**src/rtl/decoding_block.sv**
```systemverilog
// Receive-side lane decoder: checks 64b/66b or 128b/132b sync headers and unpacks
// each symbol into one byte per lane per enc_clk; Gen0 bytes pass straight through.
module decoding_block #(
    parameter logic [1:0] HDR2_DATA = 2'b01,
    parameter logic [1:0] HDR2_CTRL = 2'b10,
    parameter logic [3:0] HDR1_DATA = 4'b0101,
    parameter logic [3:0] HDR1_CTRL = 4'b1010
) (
    input  logic         enc_clk,
    input  logic         rst,
    input  logic         enable,
    input  logic [1:0]   gen_speed,
    input  logic [131:0] lane_0_rx_enc,
    input  logic [131:0] lane_1_rx_enc,
    input  logic         enc_valid,
    output logic [7:0]   lane_0_rx,
    output logic [7:0]   lane_1_rx,
    output logic         rx_valid,
    output logic         rx_ctrl,
    output logic         sym_start,
    output logic         hdr_err,
    output logic         overflow
);

    typedef enum logic {IDLE, UNPACK} state_t;

    state_t       state;
    logic [1:0]   spd_reg;
    logic [1:0]   pend_spd;
    logic [3:0]   byte_idx;
    logic         cur_ctrl;
    logic         pend_full;
    logic         pend_ctrl;
    logic [127:0] sh_0, sh_1, pend_0, pend_1;

    logic [1:0] chk;
    logic       cap, cap_ok, gen0_cap, at_last;
    logic       load_new, load_pend, store_pend, drop;

    // Returns {legal, is_ctrl}; both lanes must agree on a legal header.
    function automatic logic [1:0] hdr_chk(input logic [1:0] spd,
                                           input logic [131:0] a,
                                           input logic [131:0] b);
        logic ok, ctrl;
        ok   = 1'b0;
        ctrl = 1'b0;
        if (spd == 2'd2) begin
            ok   = (a[1:0] == b[1:0]) && (a[1:0] == HDR2_DATA || a[1:0] == HDR2_CTRL);
            ctrl = (a[1:0] == HDR2_CTRL);
        end else if (spd == 2'd1) begin
            ok   = (a[3:0] == b[3:0]) && (a[3:0] == HDR1_DATA || a[3:0] == HDR1_CTRL);
            ctrl = (a[3:0] == HDR1_CTRL);
        end
        return {ok, ctrl};
    endfunction

    // Payload right-aligned so byte k always sits at [8k+7:8k].
    function automatic logic [127:0] payload(input logic [1:0] spd, input logic [131:0] a);
        if (spd == 2'd2)
            return {64'd0, a[65:2]};
        return a[131:4];
    endfunction

    always_comb begin
        chk        = hdr_chk(gen_speed, lane_0_rx_enc, lane_1_rx_enc);
        cap        = enable && enc_valid && (gen_speed == 2'd1 || gen_speed == 2'd2);
        cap_ok     = cap && chk[1];
        gen0_cap   = enable && enc_valid && (gen_speed == 2'd0);
        at_last    = (state == UNPACK) && (byte_idx == ((spd_reg == 2'd2) ? 4'd7 : 4'd15));
        load_new   = 1'b0;
        load_pend  = 1'b0;
        store_pend = 1'b0;
        drop       = 1'b0;
        if (!gen0_cap) begin
            if (state == IDLE) begin
                load_new = cap_ok;
            end else if (at_last) begin
                if (pend_full) begin
                    load_pend  = 1'b1;
                    store_pend = cap_ok;
                end else begin
                    load_new = cap_ok;
                end
            end else if (cap_ok) begin
                drop       = pend_full;
                store_pend = !pend_full;
            end
        end
    end

    // Payload storage carries no reset; validity lives in state/pend_full.
    always_ff @(posedge enc_clk) begin
        if (load_new) begin
            sh_0 <= payload(gen_speed, lane_0_rx_enc);
            sh_1 <= payload(gen_speed, lane_1_rx_enc);
        end else if (load_pend) begin
            sh_0 <= pend_0;
            sh_1 <= pend_1;
        end else if (state == UNPACK) begin
            sh_0 <= {8'd0, sh_0[127:8]};
            sh_1 <= {8'd0, sh_1[127:8]};
        end
        if (store_pend) begin
            pend_0 <= payload(gen_speed, lane_0_rx_enc);
            pend_1 <= payload(gen_speed, lane_1_rx_enc);
        end
    end

    always_ff @(posedge enc_clk or negedge rst) begin
        if (!rst) begin
            state     <= IDLE;
            spd_reg   <= 2'd0;
            pend_spd  <= 2'd0;
            byte_idx  <= 4'd0;
            cur_ctrl  <= 1'b0;
            pend_full <= 1'b0;
            pend_ctrl <= 1'b0;
            lane_0_rx <= 8'd0;
            lane_1_rx <= 8'd0;
            rx_valid  <= 1'b0;
            rx_ctrl   <= 1'b0;
            sym_start <= 1'b0;
            hdr_err   <= 1'b0;
            overflow  <= 1'b0;
        end else if (!enable) begin
            state     <= IDLE;
            spd_reg   <= 2'd0;
            pend_spd  <= 2'd0;
            byte_idx  <= 4'd0;
            cur_ctrl  <= 1'b0;
            pend_full <= 1'b0;
            pend_ctrl <= 1'b0;
            lane_0_rx <= 8'd0;
            lane_1_rx <= 8'd0;
            rx_valid  <= 1'b0;
            rx_ctrl   <= 1'b0;
            sym_start <= 1'b0;
            hdr_err   <= 1'b0;
            overflow  <= 1'b0;
        end else begin
            rx_valid  <= 1'b0;
            sym_start <= 1'b0;
            hdr_err   <= cap && !chk[1];
            overflow  <= drop;
            if (gen0_cap) begin
                lane_0_rx <= lane_0_rx_enc[7:0];
                lane_1_rx <= lane_1_rx_enc[7:0];
                rx_valid  <= 1'b1;
                sym_start <= 1'b1;
                rx_ctrl   <= 1'b0;
                pend_full <= 1'b0;
                byte_idx  <= 4'd0;
                state     <= IDLE;
            end else begin
                if (state == UNPACK) begin
                    lane_0_rx <= sh_0[7:0];
                    lane_1_rx <= sh_1[7:0];
                    rx_valid  <= 1'b1;
                    sym_start <= (byte_idx == 4'd0);
                    rx_ctrl   <= cur_ctrl;
                    byte_idx  <= byte_idx + 4'd1;
                end
                if (load_new) begin
                    state    <= UNPACK;
                    spd_reg  <= gen_speed;
                    cur_ctrl <= chk[0];
                    byte_idx <= 4'd0;
                end else if (load_pend) begin
                    state    <= UNPACK;
                    spd_reg  <= pend_spd;
                    cur_ctrl <= pend_ctrl;
                    byte_idx <= 4'd0;
                end else if (at_last) begin
                    state <= IDLE;
                end
                // A symbol arriving on the reload edge takes the slot just vacated.
                if (store_pend) begin
                    pend_full <= 1'b1;
                    pend_spd  <= gen_speed;
                    pend_ctrl <= chk[0];
                end else if (load_pend) begin
                    pend_full <= 1'b0;
                end
            end
        end
    end

endmodule
```
**config.mk**
```make
export PLATFORM = asap7
export DESIGN_NAME = decoding_block
export DESIGN_NICKNAME = d
export VERILOG_FILES = /design/src/rtl/decoding_block.sv
export SDC_FILE = /design/constraint.sdc
export NUM_CORES = 1
export LEC_CHECK = 0
export ABC_AREA = 1
export BUFFER_PORTS_ARGS = -buffer_cell BUFx2_ASAP7_75t_R
export CAP_MARGIN = 20
export CORE_UTILIZATION = 60
export CORNER = WC
export DETAILED_ROUTE_END_ITERATION = 8
export PLACE_DENSITY = 0.82
export SLEW_MARGIN = 20
export SYNTH_ARGS = -nofsm -noshare
export SYNTH_HDL_FRONTEND = slang
export SYNTH_SLANG_ARGS = --single-unit
```
**constraint.sdc**
```tcl
# times in ps, capacitances in fF
create_clock -name enc_clk -period 590 [get_ports enc_clk]
set_clock_uncertainty 10 [all_clocks]
set_input_delay 59 -clock enc_clk [delete_from_list [all_inputs] [get_ports enc_clk]]
set_output_delay 59 -clock enc_clk [all_outputs]
set_load 5 [all_outputs]
```
; ---- Yosys cells after proc, flatten, opt, wreduce, memory -nomap -nowiden
; Index checks and enable logic that the tools add are counted.
[word_totals]
mem_bits_ro = 0
regBits = 545
n_memories = 0
output_inout_bits = 21
input_bits = 270
ram_bits = 0
latchBits = 0
[op_classes]
magnitude_cmp = 0
n_div = 0
eq_ne = 17
n_reduce_logical = 18
shifts = 0
bitwise = 0
mul = 0
add_sub_neg = 1
mux = 82
[ops]
columns = op, count
row1 = $mux W128, 12
row2 = $mux W1, 51
row3 = $mux W8, 6
row4 = $mux W4, 6
row5 = $mux W2, 7
row6 = $ne A5 B1 Y1 const B, 2
row7 = $eq A4 B4 Y1, 2
row8 = $logic_and A1 B1 Y1, 8
row9 = $eq A2 B2 Y1 const B, 3
row10 = $ne A3 B1 Y1 const B, 2
row11 = $add A4 B1 Y4 const B, 1
row12 = $eq A2 B1 Y1 const B, 2
row13 = $eq A4 B3 Y1 const B, 1
row14 = $eq A4 B4 Y1 const B, 1
row15 = $logic_not A4 Y1, 1
row16 = $ne A4 B1 Y1 const B, 1
row17 = $reduce_and A2 Y1, 2
row18 = $logic_or A1 B1 Y1, 3
row19 = $reduce_bool A3 Y1, 1
row20 = $eq A2 B2 Y1, 1
row21 = $logic_not A1 Y1, 2
row22 = $logic_not A2 Y1, 1
row23 = $ne A2 B1 Y1 const B, 1
row24 = $ne A2 B2 Y1 const B, 1

; ---- Longest topological paths before layout
; Gate-level depths: netlist of run 1.
[logic_depth]
ltp_word = 13
ltp_mapped = 13
mapped_depth_nobuf = 11

; ---- Worst setup path after synthesis of run 1
; No wires, ideal clock.
[synth_path]
path_kind = reg2reg
startpoint = register byte_idx[0]
endpoint = register pend_1[10]
path_stages_with_launch = 12
setup_ps = 28.3
period_less_slack_ps = 558.0
path_buffers = 3
arrival_ps = 519.7
required_time_ps = 551.7
slack_ps = 32.0
path_cell_list = DFFASRHQNx1 NOR2x1 NAND2x1 NOR2x1 NAND2x2 OAI21x1 NOR2x1 NAND2x1 BUFx3 BUFx4f BUFx2 OA21x2
[synth_between]
elab_chain_cells = 5
[synth_lines]
columns = item, line_no
row1 = from (decl), 30  ; logic [3:0] byte_idx;
row2 = from (signal assigned), 161  ; byte_idx <= byte_idx + 4'd1;
row3 = $eq A4 B4 Y1, 69  ; at_last = (state == UNPACK) && (byte_idx == ((spd_reg == 2'd2) ? 4'd7 : 4'd15));
row4 = $logic_and A1 B1 Y1, 69
row5 = $mux W1, 77  ; end else if (at_last) begin
row6 = $mux W1, 75  ; if (state == IDLE) begin
row7 = $mux W1, 74  ; if (!gen0_cap) begin
row8 = to (signal assigned), 105  ; pend_1 <= payload(gen_speed, lane_1_rx_enc);
row9 = to (decl), 34  ; logic [127:0] sh_0, sh_1, pend_0, pend_1;
; Every way passes these cells.
; A chain may end at the register's enable or synchronous reset.

; ---- Final worst setup path of run 1
[layout_path]
startpoint = register byte_idx[0]
endpoint = register sh_0[117]
[layout_between]
elab_chain_cells = 7
[layout_lines]
columns = item, line_no
row1 = $eq A4 B4 Y1 (*), 69
row2 = $logic_and A1 B1 Y1 (*), 69
row3 = $mux W1, 77
row4 = $mux W1, 75
row5 = $mux W1, 74
row6 = $mux W128, 96  ; end else if (load_pend) begin
row7 = $mux W128, 93  ; if (load_new) begin
row8 = to (signal assigned), 94  ; sh_0 <= payload(gen_speed, lane_0_rx_enc);
row9 = to (signal assigned), 97  ; sh_0 <= pend_0;
row10 = to (signal assigned), 100  ; sh_0 <= {8'd0, sh_0[127:8]};
row11 = to (decl), 34
; Every way passes the cells marked *; elsewhere a longest branch is shown, timed or not.

==> results of run 1 <==
-- worst register-to-register path, stage by stage (launching register included) --
cell         delay (ps)
DFFASRHQNx1          92
NOR2x1               32
NAND2x1              35
NOR2x1               32
NAND2x2              35
NOR2x1               34
BUFx2                48
BUFx5                77
NAND3x1             101
OAI21x1              28
AOI21x1              24
AOI21x1              18
-- synthesized netlist by cell type, drive strengths merged, types with 2 or more instances --
master and count:
AO221 16, NOR2 151, NAND2 542, BUF 310, XOR2 4, AO21 280
AOI22 96, DFFASRHQN 33, OAI21 156, DFFHQN 512, AOI21 358, OA21 195
AND2 184, AND3 303, AO22 2, INV 475, NAND3 151, OAI22 2
-- power breakdown --
| part | total [mW] | switching, mW | internal (mW) |
|---|---|---|---|
| clock network | 0.680 | 0.309 | 0.371 |
| registers | 0.972 | 0.0295 | 0.941 |
| logic | 0.365 | 0.181 | 0.179 |
| total | 2.02 | 0.519 | 1.49 |
-- worst paths after layout --
path / end / slack (ps)
worst max-delay path: sh_0[117] / 15
worst min-delay path: sh_0[15] / 5
worst max register to register: sh_0[117] / 15
worst min register to register: pend_ctrl / 78
max in group asynchronous: lane_0_rx[1] / 494
min in group asynchronous: lane_1_rx[0] / 15
-- metrics by stage --
stage / hold slack (ps) / TNS [ps]
floorplan: 20.8 / 0
global placement: 76.8 / 0
detailed placement: 76.8 / -2.41
CTS: 0.417 / -1.31
global route: 0.0381 / 0
finish: 5.02 / 0
-- area by class of cell --
class | count | area (µm²)
sequential | 545 | 162
multi-input combinational | 2443 | 250
tap | 253 | 7.38
fill | 3630 | 220
clock buffer | 49 | 13.1
clock inverter | 7 | 0.831
tie | 33 | 1.44
timing repair buffer | 952 | 75.7
inverter | 475 | 21.1
-- kinds of logic (layout without fill, tap and decap cells) --
logic type | after synthesis | in the layout | synth area share [%]
compound gates | 1105 | 1105 | 26.6
xor+xnor | 4 | 4 | 0.141
buf+inv | 785 | 1483 | 9.79
flops | 545 | 545 | 35.4
other cells | 1 | 33 | 0.00958
simple gates | 1334 | 1334 | 28.1
-- repair_timing --
item,CTS,global route
resized for setup,3,14
endpoints found under the hold margin,550,0
setup endpoints to repair,22,177
hold buffers,528,0
-- per-layer routing --
metal  GRT usage [%]  vias to the layer above  routed length [µm]
M1                 -                    13600                   -
M6                 0                        4                   0
M5              2.45                        6                 295
M2              35.3                    18900                3860
M7            0.0833                        -                  11
M3              30.7                     2414                5350
M4              3.16                      255                1320
==> metrics, run 1 <==
outcome completed; pin count of the biggest net entering global routing 116; die width 29.6 µm; crit path max fanout 40; Synth area leaders DFFHQNx1, NAND2x1, AOI21x1, AND3x1, AO21x1; Tot Pwr 2.02 mW; clk slew on worst S/H paths 26 ps; TritonCTS sink count 545; Post-synth ARST share 6.06%; CP Cell Sequence NOR2x1 > NAND2x1 > NOR2x1 > NAND2x2 > NOR2x1 > BUFx2 > BUFx5 > NAND3x1 > OAI21x1 > AOI21x1 > AOI21x1; maximum clock rate 1740 MHz; antenna-violating nets left 0; port bufs 290; Num CTS Buffers 31; Crit path arrival time 704 ps; Max-slew headroom 28.8%; drt wl/cell 2.28 µm; worst hold path depth 5; GRT Overall Usage 14.7%; Worst Hold Class in -> reg; worst skew pair latency 150 ps; post-synthesis sequential area ratio 35.4%; CP Capture Type flip-flop; Setup Buffers After CTS 0; most frequent cells in the layout BUFx2, NAND2x1, DFFHQNx1, INVx1, AOI21x1; DP Cell Count 4,169; CP delay by family, top simple AND/OR/NAND/NOR gates; TritonRoute pass-1 iters 4; Final WS setup 15.3 ps; Overflow after GRT 0; PD cells 3800 nW/µm²; final net count 4,751; clk buf depth 3; Die ar. 875 µm²; min cycle time layout 575 ps; fin area 531 µm²; DR iter-0 viols 772; VDD IR max 2.92 mV; Mapped Cells 3,774; Final Non-Filler Cells 4,757; Critical R2R Launch byte_idx[0]; max incr delay on CP 92 ps; first-pass GRT wire length 16.9 mm; YS warnings 1; Worst Reg-to-Reg Cells 11; final hold vios 0; Crit. Startpoint byte_idx[0]; via count 35,200; H-tree depth 1; Residual DRC 0; post-synth top area cell DFFHQNx1; leakage power 6730 nW; #FFs+latches synth 545; synth unique cells 30; Syn Area/Cell 0.121 µm²; Slowest cell on crit path DFFASRHQNx1; RD Place Congestion 0.583; most common library cell in the layout ignoring fill and taps BUFx2; RSZ-0062 raised after global routing no; CORE AREA 751 µm²; Synth top area share 32.7%; WP data required 719 ps; number of global-route vias before repair 32,700; critical path class reg -> reg; Final period util 97.4%; Setup WS pre-CTS -1.47 ps; CP Depth 11; count of pins over their slew limit 0; final WL 10.8 mm; fraction of layout cells with a size suffix above 1 31.2%; ys flop type DFFHQNx1; Buf/Inv on CP 2; routed vias/inst 7.39; worst slew pin tran 228 ps; Final setup violation count 0; Clock Tree Root BUFx8; Rows 101; Detail Placement HPWL 6.90 mm; HP Start lane_0_rx_enc[19]; area of the mapped netlist 457 µm²; critical path startpoint category flip-flop; most used cell, CP NOR2x1; Finished Core Util 70.8%; Cell Area, Placed 477 µm²; Ant. Diodes 0; Die Ht 29.6 µm; Initial Utilization 60.8%; IO Count 291; area delta synth->final 16.4%; CTS tree done; max-cap violations 0
No activity file was read; power rests on OpenSTA's default activity.
==> run 2: changes to the inputs <==
- clock period: 590 -> 720 ps (I/O delays scaled with it)
==> metrics, run 2 (synthesis gave the netlist of run 1 again) <==
IO Count 291 (unchanged); RSZ-0062 raised after global routing no; maximum clock rate 1440 MHz (-18%); RD Place Congestion 0.578 (-0.87%); clk buf depth 3 (unchanged); Final period util 96.8% (-0.62 points); Fin Hold WS 3.80 ps (-1.22 ps); Crit path arrival time 809 ps (+105 ps); critical path startpoint category flip-flop; multi-input logic area 250 µm² (about the same); final WL 10.3 mm (-4.8%); Ant. Diodes 0 (unchanged); worst slew pin tran 269 ps (+41.0 ps); Storage cell area 162 µm² (unchanged); fraction of layout cells with a size suffix above 1 27.3% (-3.9 points); area delta synth->final 11.6%; die width 29.6 µm (unchanged); most common library cell in the layout ignoring fill and taps BUFx2; CTS tree done; drt wl/cell 2.28 µm (+0.22%); GRT Overall Usage 13.9% (-0.80 points); Clk pwr share 31.8% (-1.9 points); final net count 4,514 (-5.0%); Die Ht 29.6 µm (unchanged); Overflow after GRT 0 (unchanged); worst skew pair latency 151 ps (about the same); Clock Tree Root BUFx8; most frequent cells in the layout BUFx2, NAND2x1, DFFHQNx1, INVx1, AOI21x1; TritonRoute pass-1 iters 4 (unchanged); DR iter-0 viols 705 (-8.7%); cell internal pwr 1.17 mW (-22%); crit path max fanout 49 (+23%); Slowest cell on crit path BUFx6f; global routing usage on M4 3.04% (-0.12 points); Max-slew headroom 16.0% (-13 points); count of pins over their slew limit 0 (unchanged); GRT M2 Usage 34.4% (-0.90 points); TritonCTS sink count 545 (unchanged); pin count of the biggest net entering global routing 117 (+0.86%); WP data required 832 ps (+113 ps); CP Capture Type flip-flop; first-pass GRT wire length 16.0 mm (-5.4%); Die ar. 875 µm² (unchanged); Setup WS pre-CTS 9.12 ps (+10.6 ps); PD cells 3110 nW/µm² (-18%); post-CTS sizing 0 (-3); max-cap violations 0 (unchanged); number of global-route vias before repair 30,800 (-5.9%); max incr delay on CP 124 ps (+32 ps); Num CTS Buffers 30 (-3.2%); outcome completed; Detail Placement HPWL 6.62 mm (-4.0%); Final setup violation count 0 (unchanged); critical path class reg -> reg; Worst Hold Class in -> reg; sequential group share of total power 50.3% (+2.1 points); Final WS setup 23.2 ps (+7.85 ps); CORE AREA 751 µm² (unchanged); setup TNS 0 ps (unchanged); Psw 0.412 mW (-21%); Logic pwr share 17.9% (-0.2 points); VDD IR max 2.72 mV (-6.9%); min cycle time layout 697 ps (+122 ps); Initial Utilization 60.8% (unchanged); Residual DRC 0 (unchanged); clk slew on worst S/H paths 28 ps (+2 ps); antenna-violating nets left 0 (unchanged); leakage power 6310 nW (-6.3%); final hold vios 0 (unchanged); routed vias/inst 7.50 (+1.4%); most used cell, CP NOR2x1; Sw Share 26.0% (+0.30 points); H-tree depth 1 (unchanged); global routing usage on M3 28.4% (-2.3 points); CP Cell Sequence NOR2x1 > NAND2x1 > NOR2x1 > NAND2x2 > NOR2x1 > BUFx5 > BUFx6f > NAND3x1 > OAI21x1 > AOI21x1 > AOI21x1; GRT Max-Usage Layer M2; Rows 101 (unchanged); FILL cells 3,697 (+1.8%); port bufs 290 (unchanged); via count 33,900 (-3.7%)
-- run 2: worst max-delay path, delay by kind of cell (launching register included) --
family,cells,cell delay (ps)
compound gates,3,65
simple gates,6,185
flops,1,118
buf+inv,2,236
-- run 2: metrics by stage --
step	util [%]	instance area, µm²	std cells	total power [mW]
detailed placement	62.8	471	4115	1.07
global route	67.8	509	4518	1.62
CTS	67.7	508	4509	1.58
floorplan	-	458	3806	1.02
global placement	62.8	471	4115	1.07
finish	67.8	509	4518	1.58
-- run 2: path summary, 6_finish.rpt --
| kind | from | to | slack, ps | depth (start not counted) |
|---|---|---|---|---|
| min in group asynchronous | rst | sym_start | 6 | 4 |
| hold reg to reg | pend_spd[1] | pend_spd[1] | 80 | 1 |
| setup reg to reg | byte_idx[0] | sh_1[116] | 23 | 11 |
| setup / recovery | byte_idx[0] | sh_1[116] | 23 | 11 |
| max in group asynchronous | rst | lane_1_rx[3] | 630 | 4 |
| hold / removal | lane_1_rx_enc[118] | sh_1[114] | 4 | 5 |
-- run 2: what timing repair did --
action / CTS / global route
setup endpoints to repair: 0 / 0
setup buffers: 0 / 0
hold buffers: 341 / 7
hold endpoints to repair: 463 / 7
-- run 2: layout make-up --
type / instances / share of cell area [%]
flip-flops and latches: 545 / 31.8
repair buffers: 716 / 11.0
clock buffers: 44 / 2.20
well taps: 253 / 1.45
inverters: 475 / 4.13
multi-input cells: 2443 / 49.1
clock inverters: 9 / 0.137
tie cells: 33 / 0.283
-- run 2: power groups by stage --
stage | registers [mW] | clock network [mW] | logic, mW
floorplan | 0.816 | 0 | 0.207
global placement | 0.820 | 0 | 0.251
detailed placement | 0.821 | 0 | 0.252
CTS | 0.797 | 0.505 | 0.280
global route | 0.798 | 0.526 | 0.297
finish | 0.797 | 0.504 | 0.283
-- run 2: routing by layer --
metal | vias up | wire [µm]
M6 | 2 | 0
M4 | 223 | 1220
M2 | 18200 | 3830
M7 | - | 3
M1 | 13200 | -
M5 | 2 | 232
M3 | 2279 | 5030
